## src/rtl/inport.sv

```systemverilog
// Link-layer input port: recovers flits from an upstream toggle pair, buffers them in a
// FIFO of DEPTH entries, and returns one credit toggle per flit consumed downstream.
module inport #(
   parameter int DEPTH = 4
) (
   input  logic        clka,
   input  logic        rsta,
   input  logic [1:0]  diff_pair_din,
   input  logic [47:0] channel_din,
   output logic        valid_dout,
   output logic [47:0] flit_dout,
   input  logic        ack_din,
   output logic [1:0]  credit_dout,
   output logic        overflow_dout,
   output logic        pair_error_dout
);

   localparam int PTR_W = $clog2(DEPTH);
   localparam int CNT_W = PTR_W + 1;
   localparam logic [CNT_W-1:0] FULL_CNT = CNT_W'(DEPTH);

   if ((DEPTH < 2) || ((DEPTH & (DEPTH - 1)) != 0)) begin : g_bad_depth
      $error("inport: DEPTH must be a power of two and at least 2");
   end

   typedef enum logic {
      RUN  = 1'b0,
      HALT = 1'b1
   } state_t;

   state_t             state_q, state_d;
   logic [1:0]         pair_q, pair_d;
   logic [PTR_W-1:0]   wr_ptr_q, wr_ptr_d;
   logic [PTR_W-1:0]   rd_ptr_q, rd_ptr_d;
   logic [CNT_W-1:0]   count_q, count_d;
   logic [1:0]         credit_q, credit_d;
   logic               overflow_q, overflow_d;
   logic               pair_error_q, pair_error_d;
   logic [47:0]        mem_q [DEPTH];

   logic pair_ok;
   logic arrival;
   logic pair_bad;
   logic pop;
   logic full;
   logic push;
   logic drop;

   assign pair_ok = diff_pair_din[1] != diff_pair_din[0];

   // Pair tracker: an arrival is one inversion of the p/n pair relative to the last valid value.
   // NOTE: every signal gets a default before the case so no path leaves it unassigned (no latch).
   always_comb begin
      state_d  = state_q;
      pair_d   = pair_q;
      arrival  = 1'b0;
      pair_bad = 1'b0;
      case (state_q)
         RUN: begin
            if (!pair_ok) begin
               state_d  = HALT;
               pair_bad = 1'b1;
            end else begin
               arrival = diff_pair_din[1] != pair_q[1];
               pair_d  = diff_pair_din;
            end
         end
         HALT: begin
            // Resync on the first valid pair without emitting a flit.
            if (pair_ok) begin
               state_d = RUN;
               pair_d  = diff_pair_din;
            end
         end
         default: state_d = RUN;
      endcase
   end

   // A full buffer still accepts an arrival when the head leaves on the same edge.
   assign pop  = valid_dout & ack_din;
   assign full = count_q == FULL_CNT;
   assign push = arrival & (~full | pop);
   assign drop = arrival & full & ~pop;

   always_comb begin
      wr_ptr_d     = push ? wr_ptr_q + PTR_W'(1) : wr_ptr_q;
      rd_ptr_d     = pop  ? rd_ptr_q + PTR_W'(1) : rd_ptr_q;
      credit_d     = pop  ? ~credit_q : credit_q;
      overflow_d   = overflow_q | drop;
      pair_error_d = pair_error_q | pair_bad;
      case ({push, pop})
         2'b10:   count_d = count_q + CNT_W'(1);
         2'b01:   count_d = count_q - CNT_W'(1);
         default: count_d = count_q;
      endcase
   end

   // NOTE: state registers use non-blocking assignments so every register samples pre-edge values.
   always_ff @(posedge clka) begin
      if (rsta) begin
         state_q      <= RUN;
         pair_q       <= 2'b01;
         wr_ptr_q     <= '0;
         rd_ptr_q     <= '0;
         count_q      <= '0;
         credit_q     <= 2'b01;
         overflow_q   <= 1'b0;
         pair_error_q <= 1'b0;
      end else begin
         state_q      <= state_d;
         pair_q       <= pair_d;
         wr_ptr_q     <= wr_ptr_d;
         rd_ptr_q     <= rd_ptr_d;
         count_q      <= count_d;
         credit_q     <= credit_d;
         overflow_q   <= overflow_d;
         pair_error_q <= pair_error_d;
      end
   end

   // NOTE: the flit storage has no reset; count and pointers alone decide which entries are live.
   always_ff @(posedge clka) begin
      if (!rsta && push) begin
         mem_q[wr_ptr_q] <= channel_din;
      end
   end

   assign valid_dout      = count_q != '0;
   assign flit_dout       = mem_q[rd_ptr_q];
   assign credit_dout     = credit_q;
   assign overflow_dout   = overflow_q;
   assign pair_error_dout = pair_error_q;

endmodule

```

## config.mk

```make
export PLATFORM = ihp-sg13g2
export DESIGN_NAME = inport
export DESIGN_NICKNAME = d
export VERILOG_FILES = /design/src/rtl/inport.sv
export SDC_FILE = /design/constraint.sdc
export NUM_CORES = 1
export LEC_CHECK = 0
export BUFFER_PORTS_ARGS = -buffer_cell sg13g2_buf_2
export CAP_MARGIN = 20
export CORE_UTILIZATION = 30
export CTS_CLUSTER_DIAMETER = 80
export DETAILED_ROUTE_END_ITERATION = 12
export SYNTH_ARGS = -nofsm -noshare
export SYNTH_HDL_FRONTEND = slang
export SYNTH_SLANG_ARGS = --single-unit
```

## constraint.sdc

```tcl
create_clock -name clka -period 1.8 [get_ports clka]
set_input_delay 0 -clock clka [delete_from_list [all_inputs] [get_ports clka]]
set_output_delay 0 -clock clka [all_outputs]
set_load 0.02 [all_outputs]
```

# After elaboration in Yosys (flattened, before gate mapping)
# Memory sizes are Yosys's and may differ from the RTL's. A register that Yosys moved wholly into a read port is not among the register bits.
# Index checks and enable logic that the tools add are counted.
# W data, S select, Z words.
# word_totals
regBits	14
ram_bits	192
inputBits	53
out_inout_bits	53
wordCells	42
mem_count	1
# memory_table
memory	words	word_bits	rd	rd_ports_with_merged_regs	write_ports	line_no	rtl
mem_q	4	48	1	1	1	39	logic [47:0] mem_q [DEPTH];
# op_classes
addsub	4
eq_ne	5
muxes	10
bitwise_logic	10
n_reduce_logical	4
# op_table
cell	n
$mux W1	6
$mux W2	3
$pmux W3 S2	1
$add A2 B1 Y2 const B	2
$and A1 B1 Y1	4
$add A3 B1 Y3 const B	1
$eq A3 B3 Y1 const B	1
$or A1 B1 Y1	3
$reduce_bool A3 Y1	1
$sub A3 B1 Y3 const B	1
$eq A2 B1 Y1 const B	1
$eq A2 B2 Y1 const B	1
$ne A1 B1 Y1	2
$not A1 Y1	2
$not A2 Y2	1
$reduce_bool A2 Y1	1
$logic_and A1 B1 Y1	1
$logic_not A1 Y1	1

# Logic depth before layout (Yosys ltp)
# Gate-level depths: netlist of run 1.
# depth
ltp_word	7
depth_mapped	8
mapped_depth_nobuf	4

# Worst setup path after synthesis of run 1
# No wires, ideal clock.
# synth_path
path_kind	register to register
from	register pair_q[1]
to	memory mem_q[2][27]
setup_time_ns	0.122
t_arrival_ns	1.127
required_ns	1.678
setup_slack_ns	0.552
stages_incl_launch_ff	9
n_path_buf	4
period_less_slack_ns	1.248
path_cell_list	dfrbpq_1 nor2b_2 a22oi_1 buf_2 buf_4 nor4_2 buf_8 buf_8 mux2_1
# synth_via
elab_chain_cells	7
# synth_lines
element	line_no	rtl
from (decl)	32	logic [1:0] pair_q, pair_d;
from (signal assigned)	111	pair_q <= pair_d;
$ne A1 B1 Y1	64	arrival = diff_pair_din[1] != pair_q[1];
$mux W1	60	if (!pair_ok) begin
$mux W1	58	case (state_q)
$and A1 B1 Y1	82	assign push = arrival & (~full | pop);
$logic_and A1 B1 Y1	123	if (!rsta && push) begin
$mux W1	123	
$mux W1 (not written as such)	124	mem_q[wr_ptr_q] <= channel_din;
to (decl)	39	
# No other way between the ends.

# Final worst setup path of run 1
# layout_path
from	register pair_q[1]
to	memory mem_q[2][43]
# The elaborated chain is that of the path after synthesis.

==> qor.csv, run 1 <==
metric,value,unit
status,"finished, final reports clean",
fin_nets,1032,
grt_pass1_vias,6192,
p_total,13.8,mW
synthXorXnorAreaFrac,0.436,%
cts_buffers,38,
grt_max_degree,9,
powerDensity,634,nW/um^2
wirelength,29000,um
p_comb_share,12.3,%
worst-r2r-cell-count,6,
final_antenna_net_count,0,
utilization,40.2,%
wl_per_cell,29.4,um
switching_share,17.7,%
synth_comb_area_leader,multiplexers,
grt_pass1_wl,44600,um
tns,0,ps
antenna_cells,0,
route.vias.total,5335,
hpwlAfterDp,21400,um
drc,0,
first_iter_violations,143,
hold_violations,0,
vdd.ir_drop.worst,4.60,mV
firstDrtPassIters,4,
finalCriticalPeriod,1480,ps
clockRootBuffer,buf_8,
min_path_cells,4,
syn_avg_cell_area,29.5,sq um
min_path_type,input pin to flip-flop,
n_fill_cell,3172,
synth.distinct_cells,30,
hold_slack,27.9,ps
place_congestion,0.490,
syn_inst,564,
clk_latency,290,ps
fp-row-count,61,
taps,0,
viasPerCell,5.41,
crit_fanout,8,
worst-slew-pin-transition,314,ps
synth_compound_area_share,0.784,%
critPathArrivalTime,1650,ps
startpoint_type,flip-flop,
fmax,0.676,GHz
cts_hold_buf,53,
cts.sinks,207,
grt_use_total,5.24,%
postCtsSetupBuffers,0,
clk_pin_slew_worst_paths,30,ps
slew_violations,0,
p_switching,2.44,mW
wl_metal4,135,um
synthFlopType,dfrbpq_1,
io_buffers,105,
synth_seq_cells,207,
synth_top_area_cell,dfrbpq_1,
yosysWarningCount,1,
fp.dieH,271,um
wl_metal3,13600,um
critPathLaunch,pair_q[1],
synth_commonest_cells,"dfrbpq_1 (207), mux2_1 (193), mux4_1 (48), buf_2 (20), buf_1 (15)",
drive_gt1_share,17.8,%
synth_area_leaders,"dfrbpq_1 (61%), mux2_1 (21%), mux4_1 (11%)",
yosysTopAreaCellShare,60.9,%
relSlewSlack,87.5,%
grt_overflow,0,
maxCapViolations,0,
critical_path_class,flip-flop to flip-flop,
period_share,82.1,%
fp.dieArea,73200,sq um
ios,106,
tritoncts,built,
drv_fanout,0,
yosysSeqAreaShare,60.9,%
antenna_found_initial,0,
cts_resized,0,
start_util,30.7,%
rsz0062_at_grt,no,
core,54200,sq um
required,1970,ps
setup_viol,0,
synthSimpleGateAreaFrac,2.85,%
synth.area.mux_share,32.0,%
p_int,11.4,mW
syn_to_final_growth,30.8,%
synth.most_common_cell,dfrbpq_1,
seqPwrFrac,54.4,%
pwr-share-clk,33.3,%
clock_skew,9.47,ps
htreeDepth,3,
fp.dieW,271,um
min_from,rsta,
clk_path_buf_depth,3,
p_leak,2190,nW
syn-cell-area,16700,sq um
rr_startpoint,pair_q[1],
metal2Wirelength,15200,um
cp-end-kind,flip-flop,
-- stage by stage --
step	cells	setup slack, ps	instance area [sq um]
floorplan	770	552	18100
global placement	886	322	19100
detailed placement	886	299	19100
CTS	987	272	21800
global route	987	178	21800
finish	987	322	21800
-- registers in the layout, summed over array words and instances, names as in the netlist, named ones only --
| register | flops |
|---|---|
| pair_q | 1 |
| overflow_dout | 1 |
| state_q | 1 |
| pair_error_dout | 1 |
| rd_ptr_q | 2 |
| credit_dout | 2 |
| wr_ptr_q | 2 |
| mem_q | 192 |
| count_q | 3 |
-- cells in the final DEF (no fill, tap or decap) --
cell type / synthesis / routed
nor4_2: 2 / 2
and2_1: 3 / 3
a22oi_1: 1 / 1
buf_1: 15 / 35
or4_1: 2 / 2
nand4_1: 5 / 5
buf_2: 20 / 118
a221oi_1: 2 / 2
or3_1: 2 / 2
nand3b_1: 4 / 4
inv_4: 0 / 2
tiehi: 1 / 207
mux2_1: 193 / 193
nand2b_1: 1 / 1
inv_2: 0 / 2
nor2b_2: 2 / 2
inv_1: 8 / 9
nor3_1: 5 / 5
nand3_1: 2 / 2
xnor2_1: 3 / 3
buf_8: 5 / 11
nor2b_1: 1 / 1
xor2_1: 2 / 2
dfrbpq_1: 207 / 207
nor2_1: 8 / 8
and3_1: 1 / 1
nand2_1: 7 / 7
dlygate4sd3_1: 0 / 53
a21oi_1: 3 / 3
nor3_2: 1 / 1
o21ai_1: 7 / 7
mux4_1: 48 / 48
buf_16: 0 / 34
buf_4: 3 / 4
-- final timing paths --
| check | slack [ps] | endpoint |
|---|---|---|
| max | 320 | mem_q[2][43] |
| max reg2reg | 320 | mem_q[2][43] |
| min reg2reg | 310 | mem_q[1][22] |
| min | 30 | wr_ptr_q[1] |
-- layout make-up --
class | count | area, sq um | share of cell area, %
inverter | 8 | 43.5 | 0.200
multi-input combinational | 305 | 6010 | 27.6
clock buffer | 43 | 1750 | 8.05
clock inverter | 5 | 41.7 | 0.192
timing repair buffer | 212 | 2300 | 10.5
sequential | 207 | 10100 | 46.5
tie | 207 | 1500 | 6.90
-- worst max-delay path: stages, from the launching register on --
cell,delay (ps)
dfrbpq_1,200
nor2b_2,140
a22oi_1,170
nor4_2,190
buf_2,200
buf_1,240
mux2_1,210
-- per-layer routing --
metal   vias to the layer above  track usage [%]  part of all wire [%]
Metal1                     2936                -                     -
Metal4                        0                0                  0.47
Metal5                        -                0                     0
Metal2                     2375             12.0                    52
Metal3                       24             9.18                    47
-- cell families (layout without fill, tap and decap cells) --
family / Yosys count / after routing
compound gates: 13 / 13
buf+inv: 51 / 268
mux: 241 / 241
flops: 207 / 207
other cells: 1 / 207
simple gates: 46 / 46
xor+xnor: 5 / 5
-- power by group through the flow --
| stage | clock [mW] | sequential [mW] | combinational, mW |
|---|---|---|---|
| 6_report | 4.61 | 7.51 | 1.70 |
| 5_1_grt | 4.88 | 7.58 | 1.85 |
| 4_1_cts | 4.69 | 7.52 | 1.74 |
| 3_5_place_dp | 0 | 7.57 | 1.65 |
| 3_3_place_gp | 0 | 7.56 | 1.64 |
| 2_1_floorplan | 0 | 7.47 | 1.14 |
(Power assumes the default switching activity.)
==> run 2, diff against run 1 <==
clock period = 1.3 ns   (was 1.8 ns; I/O delays follow)
==> run 2 against run 1 <==
  * Combinational power rose by 40%
  * Hold slack got worse by 4.7 ps
  * Non-clock buffer count rose by 26
  * Core utilization rose by 0.23 points
  * Critical path type unchanged
  * Worst setup slack got worse by 300 ps
  * Fmax rose by 15%
  * Clock-buffer cell count fell by 10
  * Die area did not move
  * Sequential power rose by 38%
  * Clock skew barely moved
  * First-iteration DRC count rose by 17%
  * Design area rose by 0.57%
==> qor.csv, run 2 (synthesized netlist as in run 1, its figures left out) <==
metric,value,unit,change
status,"finished, final reports clean",,
place_congestion,0.492,,+0.29%
dpl.cell_count,905,,+2.1%
wl_per_cell,28.9,um,-1.5%
clk_path_buf_depth,3,,unchanged
start_util,30.7,%,unchanged
rr_startpoint,pair_q[1],,
first_iter_violations,167,,+17%
period_share,98.6,%,+17 points
wl_metal3,13600,um,-0.56%
cts_buffers,32,,-16%
grt_overflow,0,,unchanged
hpwlAfterDp,21600,um,+1.0%
fp.dieW,271,um,unchanged
startpoint_type,flip-flop,,
grt_max_degree,9,,unchanged
cp-end-kind,flip-flop,,
final_cell_mix,"tiehi (207), dfrbpq_1 (205), mux2_1 (193)",,
p_leak,2180,nW,-0.33%
grt_pass1_wl,44400,um,-0.60%
r2r_slack,20,ps,-300 ps
top_layer,Metal4,,
rsz0062_at_grt,yes,,
viasPerCell,5.37,,-0.72%
critPathArrivalTime,1450,ps,-200 ps
slew_violations,0,,unchanged
hold_violations,0,,unchanged
powerDensity,824,nW/um^2,+30%
route.vias.total,5377,,+0.79%
htreeDepth,2,,-1
grt_use_total,5.17,%,-0.062 points
worst-slew-pin-transition,220,ps,-94.5 ps
io_buffers,105,,unchanged
top_register,mem_q,,
largestRegisters,"mem_q (192), count_q (3)",,
antenna_found_initial,0,,unchanged
fp.dieArea,73200,sq um,unchanged
final_antenna_net_count,0,,unchanged
critical_path_class,flip-flop to flip-flop,,
clock_skew,9.73,ps,+0.254 ps
final_common_cell,tiehi,,
relSlewSlack,91.2,%,+3.8 points
fp.dieH,271,um,unchanged
tritoncts,built,,
cts.sinks,207,,unchanged
setup_viol,0,,unchanged
timing.rr.end,mem_q[2][38],,
worstHoldEndpoint,rd_ptr_q[1],,
worst-r2r-cell-count,8,,+2
fmax,0.780,GHz,+15%
grt_pass1_vias,6178,,-0.23%
min_path_type,input pin to flip-flop,,
drv_fanout,0,,unchanged
final_cell_count_no_fill,1002,,+1.5%
maxCapViolations,0,,unchanged
clockRootBuffer,buf_8,,
drive_gt1_share,19.8,%,+1.9 points
crit_fanout,8,,unchanged
vdd.ir_drop.worst,10.9,mV,+140%
taps,0,,unchanged
fp-row-count,61,,unchanged
finalCriticalPeriod,1280,ps,-196 ps
ios,106,,unchanged
fin_nets,1052,,+1.9%
syn_to_final_growth,31.6,%,
hold_slack,23.2,ps,-4.69 ps
core,54200,sq um,unchanged
antenna_cells,0,,unchanged
clk_latency,300,ps,about the same
required,1470,ps,-500 ps
largest_register_ffs,192,,unchanged
min_path_cells,4,,unchanged
wirelength,29000,um,about the same
wl_metal4,95,um,-30%
firstDrtPassIters,4,,unchanged
clk_pin_slew_worst_paths,30,ps,about the same
min_from,ack_din,,
drc,0,,unchanged
metal2Wirelength,15300,um,+0.82%
n_fill_cell,3170,,-0.063%
[run 2: cell types whose count changed in the layout (fill, tap and decap cells not counted), sizes merged]
cell	change
inv	-1
buf	+18
dlygate4sd3	-2
[run 2: worst max path at each step]
stage,to,cells past startpoint,start,slack [ps]
5_1_grt,mem_q[2][32],8,pair_q[1],-70
3_5_place_dp,mem_q[2][4],6,pair_q[1],-90
2_1_floorplan,mem_q[2][27],8,pair_q[1],50
3_3_place_gp,mem_q[2][7],6,pair_q[1],-80
6_report,mem_q[2][38],8,pair_q[1],20
4_1_cts,mem_q[2][15],8,pair_q[1],-6
[run 2: critical path: stages, from the launching register on]
cell and delay (ps):
dfrbpq_2 190, nor2b_2 120, a22oi_1 120, buf_2 120
nor4_2 90, buf_2 140, buf_8 110, buf_8 100
mux2_1 160
[run 2: per-stage QoR]
stage	utilization (%)	setup WS, ps	instance area (sq um)	TNS (ps)	total power, mW
CTS	40.3	-6.21	21900	-13.9	18.2
floorplan	-	51.6	18100	0	11.9
detailed placement	36.0	-93.4	19500	-5850	12.8
global placement	36.0	-83.0	19500	-4040	12.8
global route	40.4	-66.1	21900	-3430	18.7
finish	40.4	17.6	21900	0	18.1
[run 2: report_power, final]
| group | internal (mW) | switching (mW) |
|---|---|---|
| Combinational | 1.40 | 0.985 |
| Clock | 3.41 | 1.86 |
| Sequential | 10.1 | 0.351 |
[run 2: final cells by class]
type / instances / area [sq um] / area share, %
clock buffers: 33 / 1390 / 6.33
repair buffers: 238 / 2790 / 12.7
flip-flops and latches: 207 / 10100 / 46.3
inverters: 8 / 43.5 / 0.199
tie cells: 207 / 1500 / 6.86
multi-input cells: 305 / 6010 / 27.4
clock inverters: 4 / 30.8 / 0.141
[run 2: repair_timing]
item	4_1_cts	5_1_grt
setup endpoints to repair	173	191
endpoints found under the hold margin	194	4
pin swaps	3	1
setup buffers	3	6
hold buffers	51	1
resized for setup	12	5
[run 2: layer usage]
metal   vias up  GRT usage, %
Metal5        -             0
Metal4        0             0
Metal2     2394          11.8
Metal1     2967             -
Metal3       16          9.09
==> run 3, diff against run 2 <==
==> constraint.sdc (replaced) <==
create_clock -name clka -period 1.21 [get_ports clka]
set_input_delay 0.121 -clock clka [delete_from_list [all_inputs] [get_ports clka]]
set_output_delay 0.121 -clock clka [all_outputs]
set_load 0.02 [all_outputs]
==> run 3 against run 2 <==
  * The run now ends with setup timing unresolved
  * Routed wire length up 0.58%
  * Power up 11%
  * Core utilization up 2.2 points
  * First-iteration DRC count down 22%
  * Combinational power up 21%
  * Hold slack better by 15 ps
  * Design area up 5.5%
  * Non-clock buffer count down 30
  * Clock power up 13%
  * Largest power group unchanged
  * Critical path depth unchanged
  * Die area unchanged
  * Fmax up 2.0%
==> qor.csv, run 3 (synthesized netlist as in run 1, its figures left out) <==
metric,value,unit,change
grt_use_total,5.22,%,+0.046 points
first_iter_violations,130,,-22%
grt_overflow,0,,unchanged
io_buffers,105,,unchanged
largest_register_ffs,192,,unchanged
maxCapViolations,0,,unchanged
worst-r2r-cell-count,8,,unchanged
cts.sinks,207,,unchanged
r2r_slack,-50,ps,-60 ps
n_fill_cell,3081,,-2.8%
dpl-instance-area,19800,sq um,+1.4%
top_register,mem_q,,
failed_checks,setup timing,,
clk_latency,300,ps,about the same
status,"complete, but fails checks",,
clockRootBuffer,buf_8,,
worst-path-stages,8,,unchanged
p_total,20.0,mW,+11%
wl_metal3,13500,um,-0.69%
syn_to_final_growth,38.8,%,
hpwlAfterDp,21800,um,+0.95%
antenna_found_initial,0,,unchanged
period_share,104,%,+5.2 points
place_congestion,0.480,,-2.3%
layout_setup_ws,-47.0,ps,-64.6 ps
fp.dieW,271,um,unchanged
firstDrtPassIters,4,,unchanged
crit_family,buffers and inverters,,
largestRegisters,"mem_q (192), count_q (3)",,
slowest_stage,dfrbpq_2,,
setup_viol,174,,+174
rsz0062_at_grt,yes,,
pwr-share-clk,29.8,%,+0.6 points
grt_pass1_vias,6101,,-1.2%
final_antenna_net_count,0,,unchanged
fin_area,23100,sq um,+5.5%
clock_skew,6.70,ps,-3.02 ps
tritoncts,built,,
wirelength,29200,um,+0.58%
seqPwrFrac,55.8,%,-1.8 points
hold_violations,0,,unchanged
crit_chain,nor2b_2 -> a22oi_1 -> buf_1 -> nor4_2 -> buf_2 -> buf_8 -> buf_16 -> mux2_1,,
fin_nets,1023,,-2.8%
fmax,0.796,GHz,+2.0%
fp-row-count,61,,unchanged
powerDensity,867,nW/um^2,+5.2%
startpoint_type,flip-flop,,
max_stage_delay,190,ps,about the same
taps,0,,unchanged
final_cell_count_no_fill,973,,-2.9%
route.vias.total,5293,,-1.6%
p_leak,2150,nW,-1.3%
cp-endpoint,mem_q[3][33],,
metal2Wirelength,15700,um,+2.1%
vdd.ir_drop.worst,9.08,mV,-17%
p_comb_share,14.3,%,+1.1 points
critical_path_class,flip-flop to flip-flop,,
p_int,16.5,mW,+11%
dpl.cell_count,913,,+0.88%
start_util,30.7,%,unchanged
finalCriticalPeriod,1260,ps,-25.4 ps
clk_pin_slew_worst_paths,30,ps,about the same
fp.dieH,271,um,unchanged
wl_metal4,34,um,-64%
drv_fanout,0,,unchanged
grt_max_degree,9,,unchanged
final_common_cell,tiehi,,
wl_per_cell,30.0,um,+3.6%
worst-slew-pin-transition,212,ps,-7.65 ps
ios,106,,unchanged
htreeDepth,2,,unchanged
core,54200,sq um,unchanged
p_switching,3.51,mW,+9.6%
drc,0,,unchanged
clk_path_buf_depth,3,,unchanged
slew_violations,0,,unchanged
required,1380,ps,-90 ps
critPathArrivalTime,1430,ps,-20 ps
drive_gt1_share,22.5,%,+2.7 points
fp.dieArea,73200,sq um,unchanged
cts_buffers,33,,+3.1%
viasPerCell,5.44,,+1.4%
cp-end-kind,flip-flop,,
critPathLaunch,pair_q[1],,
switching_share,17.5,%,-0.21 points
antenna_cells,0,,unchanged
rr_startpoint,pair_q[1],,
grt_pass1_wl,44500,um,+0.26%
min_path_type,input pin to flip-flop,,
crit_fanout,8,,unchanged
final_cell_mix,"tiehi (207), dfrbpq_1 (204), mux2_1 (193)",,
cp_num_buf_inv,4,,unchanged
relSlewSlack,91.5,%,+0.31 points
timing.rr.end,mem_q[3][33],,
run 3: cell types whose count changed in the layout (fill, tap and decap cells not counted), moves of 12 or more:
| cell | change |
|---|---|
| buf_2 | -29 |
| buf_8 | +19 |
| buf_16 | +44 |
| buf_4 | -12 |
| dlygate4sd3_1 | -48 |
run 3: worst min path at each step:
stage                           from           end  slack (ps)  depth (start not counted)
finish               channel_din[23]  mem_q[2][23]          40                          2
detailed placement              rsta   wr_ptr_q[0]         310                          2
floorplan           diff_pair_din[1]     pair_q[1]         230                          2
CTS                   channel_din[9]   mem_q[2][9]           2                          2
global route         channel_din[24]  mem_q[3][24]           5                          2
global placement         mem_q[3][7]   mem_q[3][7]         310                          1
run 3: cell type report:
type | count | area, sq um | area share [%]
Tie cell | 207 | 1500 | 6.50
Sequential cell | 207 | 10100 | 43.9
Timing Repair Buffer | 208 | 3890 | 16.8
Clock buffer | 36 | 1500 | 6.50
Multi-Input combinational cell | 305 | 6010 | 26.0
Inverter | 8 | 43.5 | 0.188
Clock inverter | 2 | 12.7 | 0.0550
run 3: worst register-to-register path, delay by kind of cell (launching register included):
kind	cells	stage delay (ps)
buf+inv	4	450
simple gates	2	200
flops	1	190
mux	1	150
compound gates	1	140
run 3: through the flow:
| stage | TNS (ps) | hold slack, ps | setup slack, ps | utilization (%) |
|---|---|---|---|---|
| global placement | -13280 | 308 | -186 | 36.5 |
| detailed placement | -13230 | 309 | -168 | 36.5 |
| global route | -22090 | 4.66 | -143 | 42.6 |
| finish | -3200 | 38.0 | -47.0 | 42.6 |
| CTS | -3440 | 1.83 | -53.9 | 41.6 |
| floorplan | 0 | 233 | 5.52 | - |
run 3: power by group through the flow:
stage	clock [mW]	combinational [mW]	sequential, mW
2_1_floorplan	0	1.70	11.1
3_3_place_gp	0	2.48	11.3
3_5_place_dp	0	2.50	11.3
4_1_cts	6.07	2.73	11.2
5_1_grt	6.31	3.09	11.3
6_report	5.97	2.87	11.2
run 3: metal layers:
layer	share of wire (%)	up-vias	global-route usage [%]
Metal1	-	2924	-
Metal2	54	2353	12.1
Metal3	46	16	9.04
Metal4	0.12	0	0
Metal5	0	-	0
run 3: what timing repair did:
item	CTS	global route
pin swaps	1	2
endpoints found under the setup margin	228	238
gates resized for setup	88	30
setup buffers	14	5
endpoints found under the hold margin	1	3
hold buffers	1	2
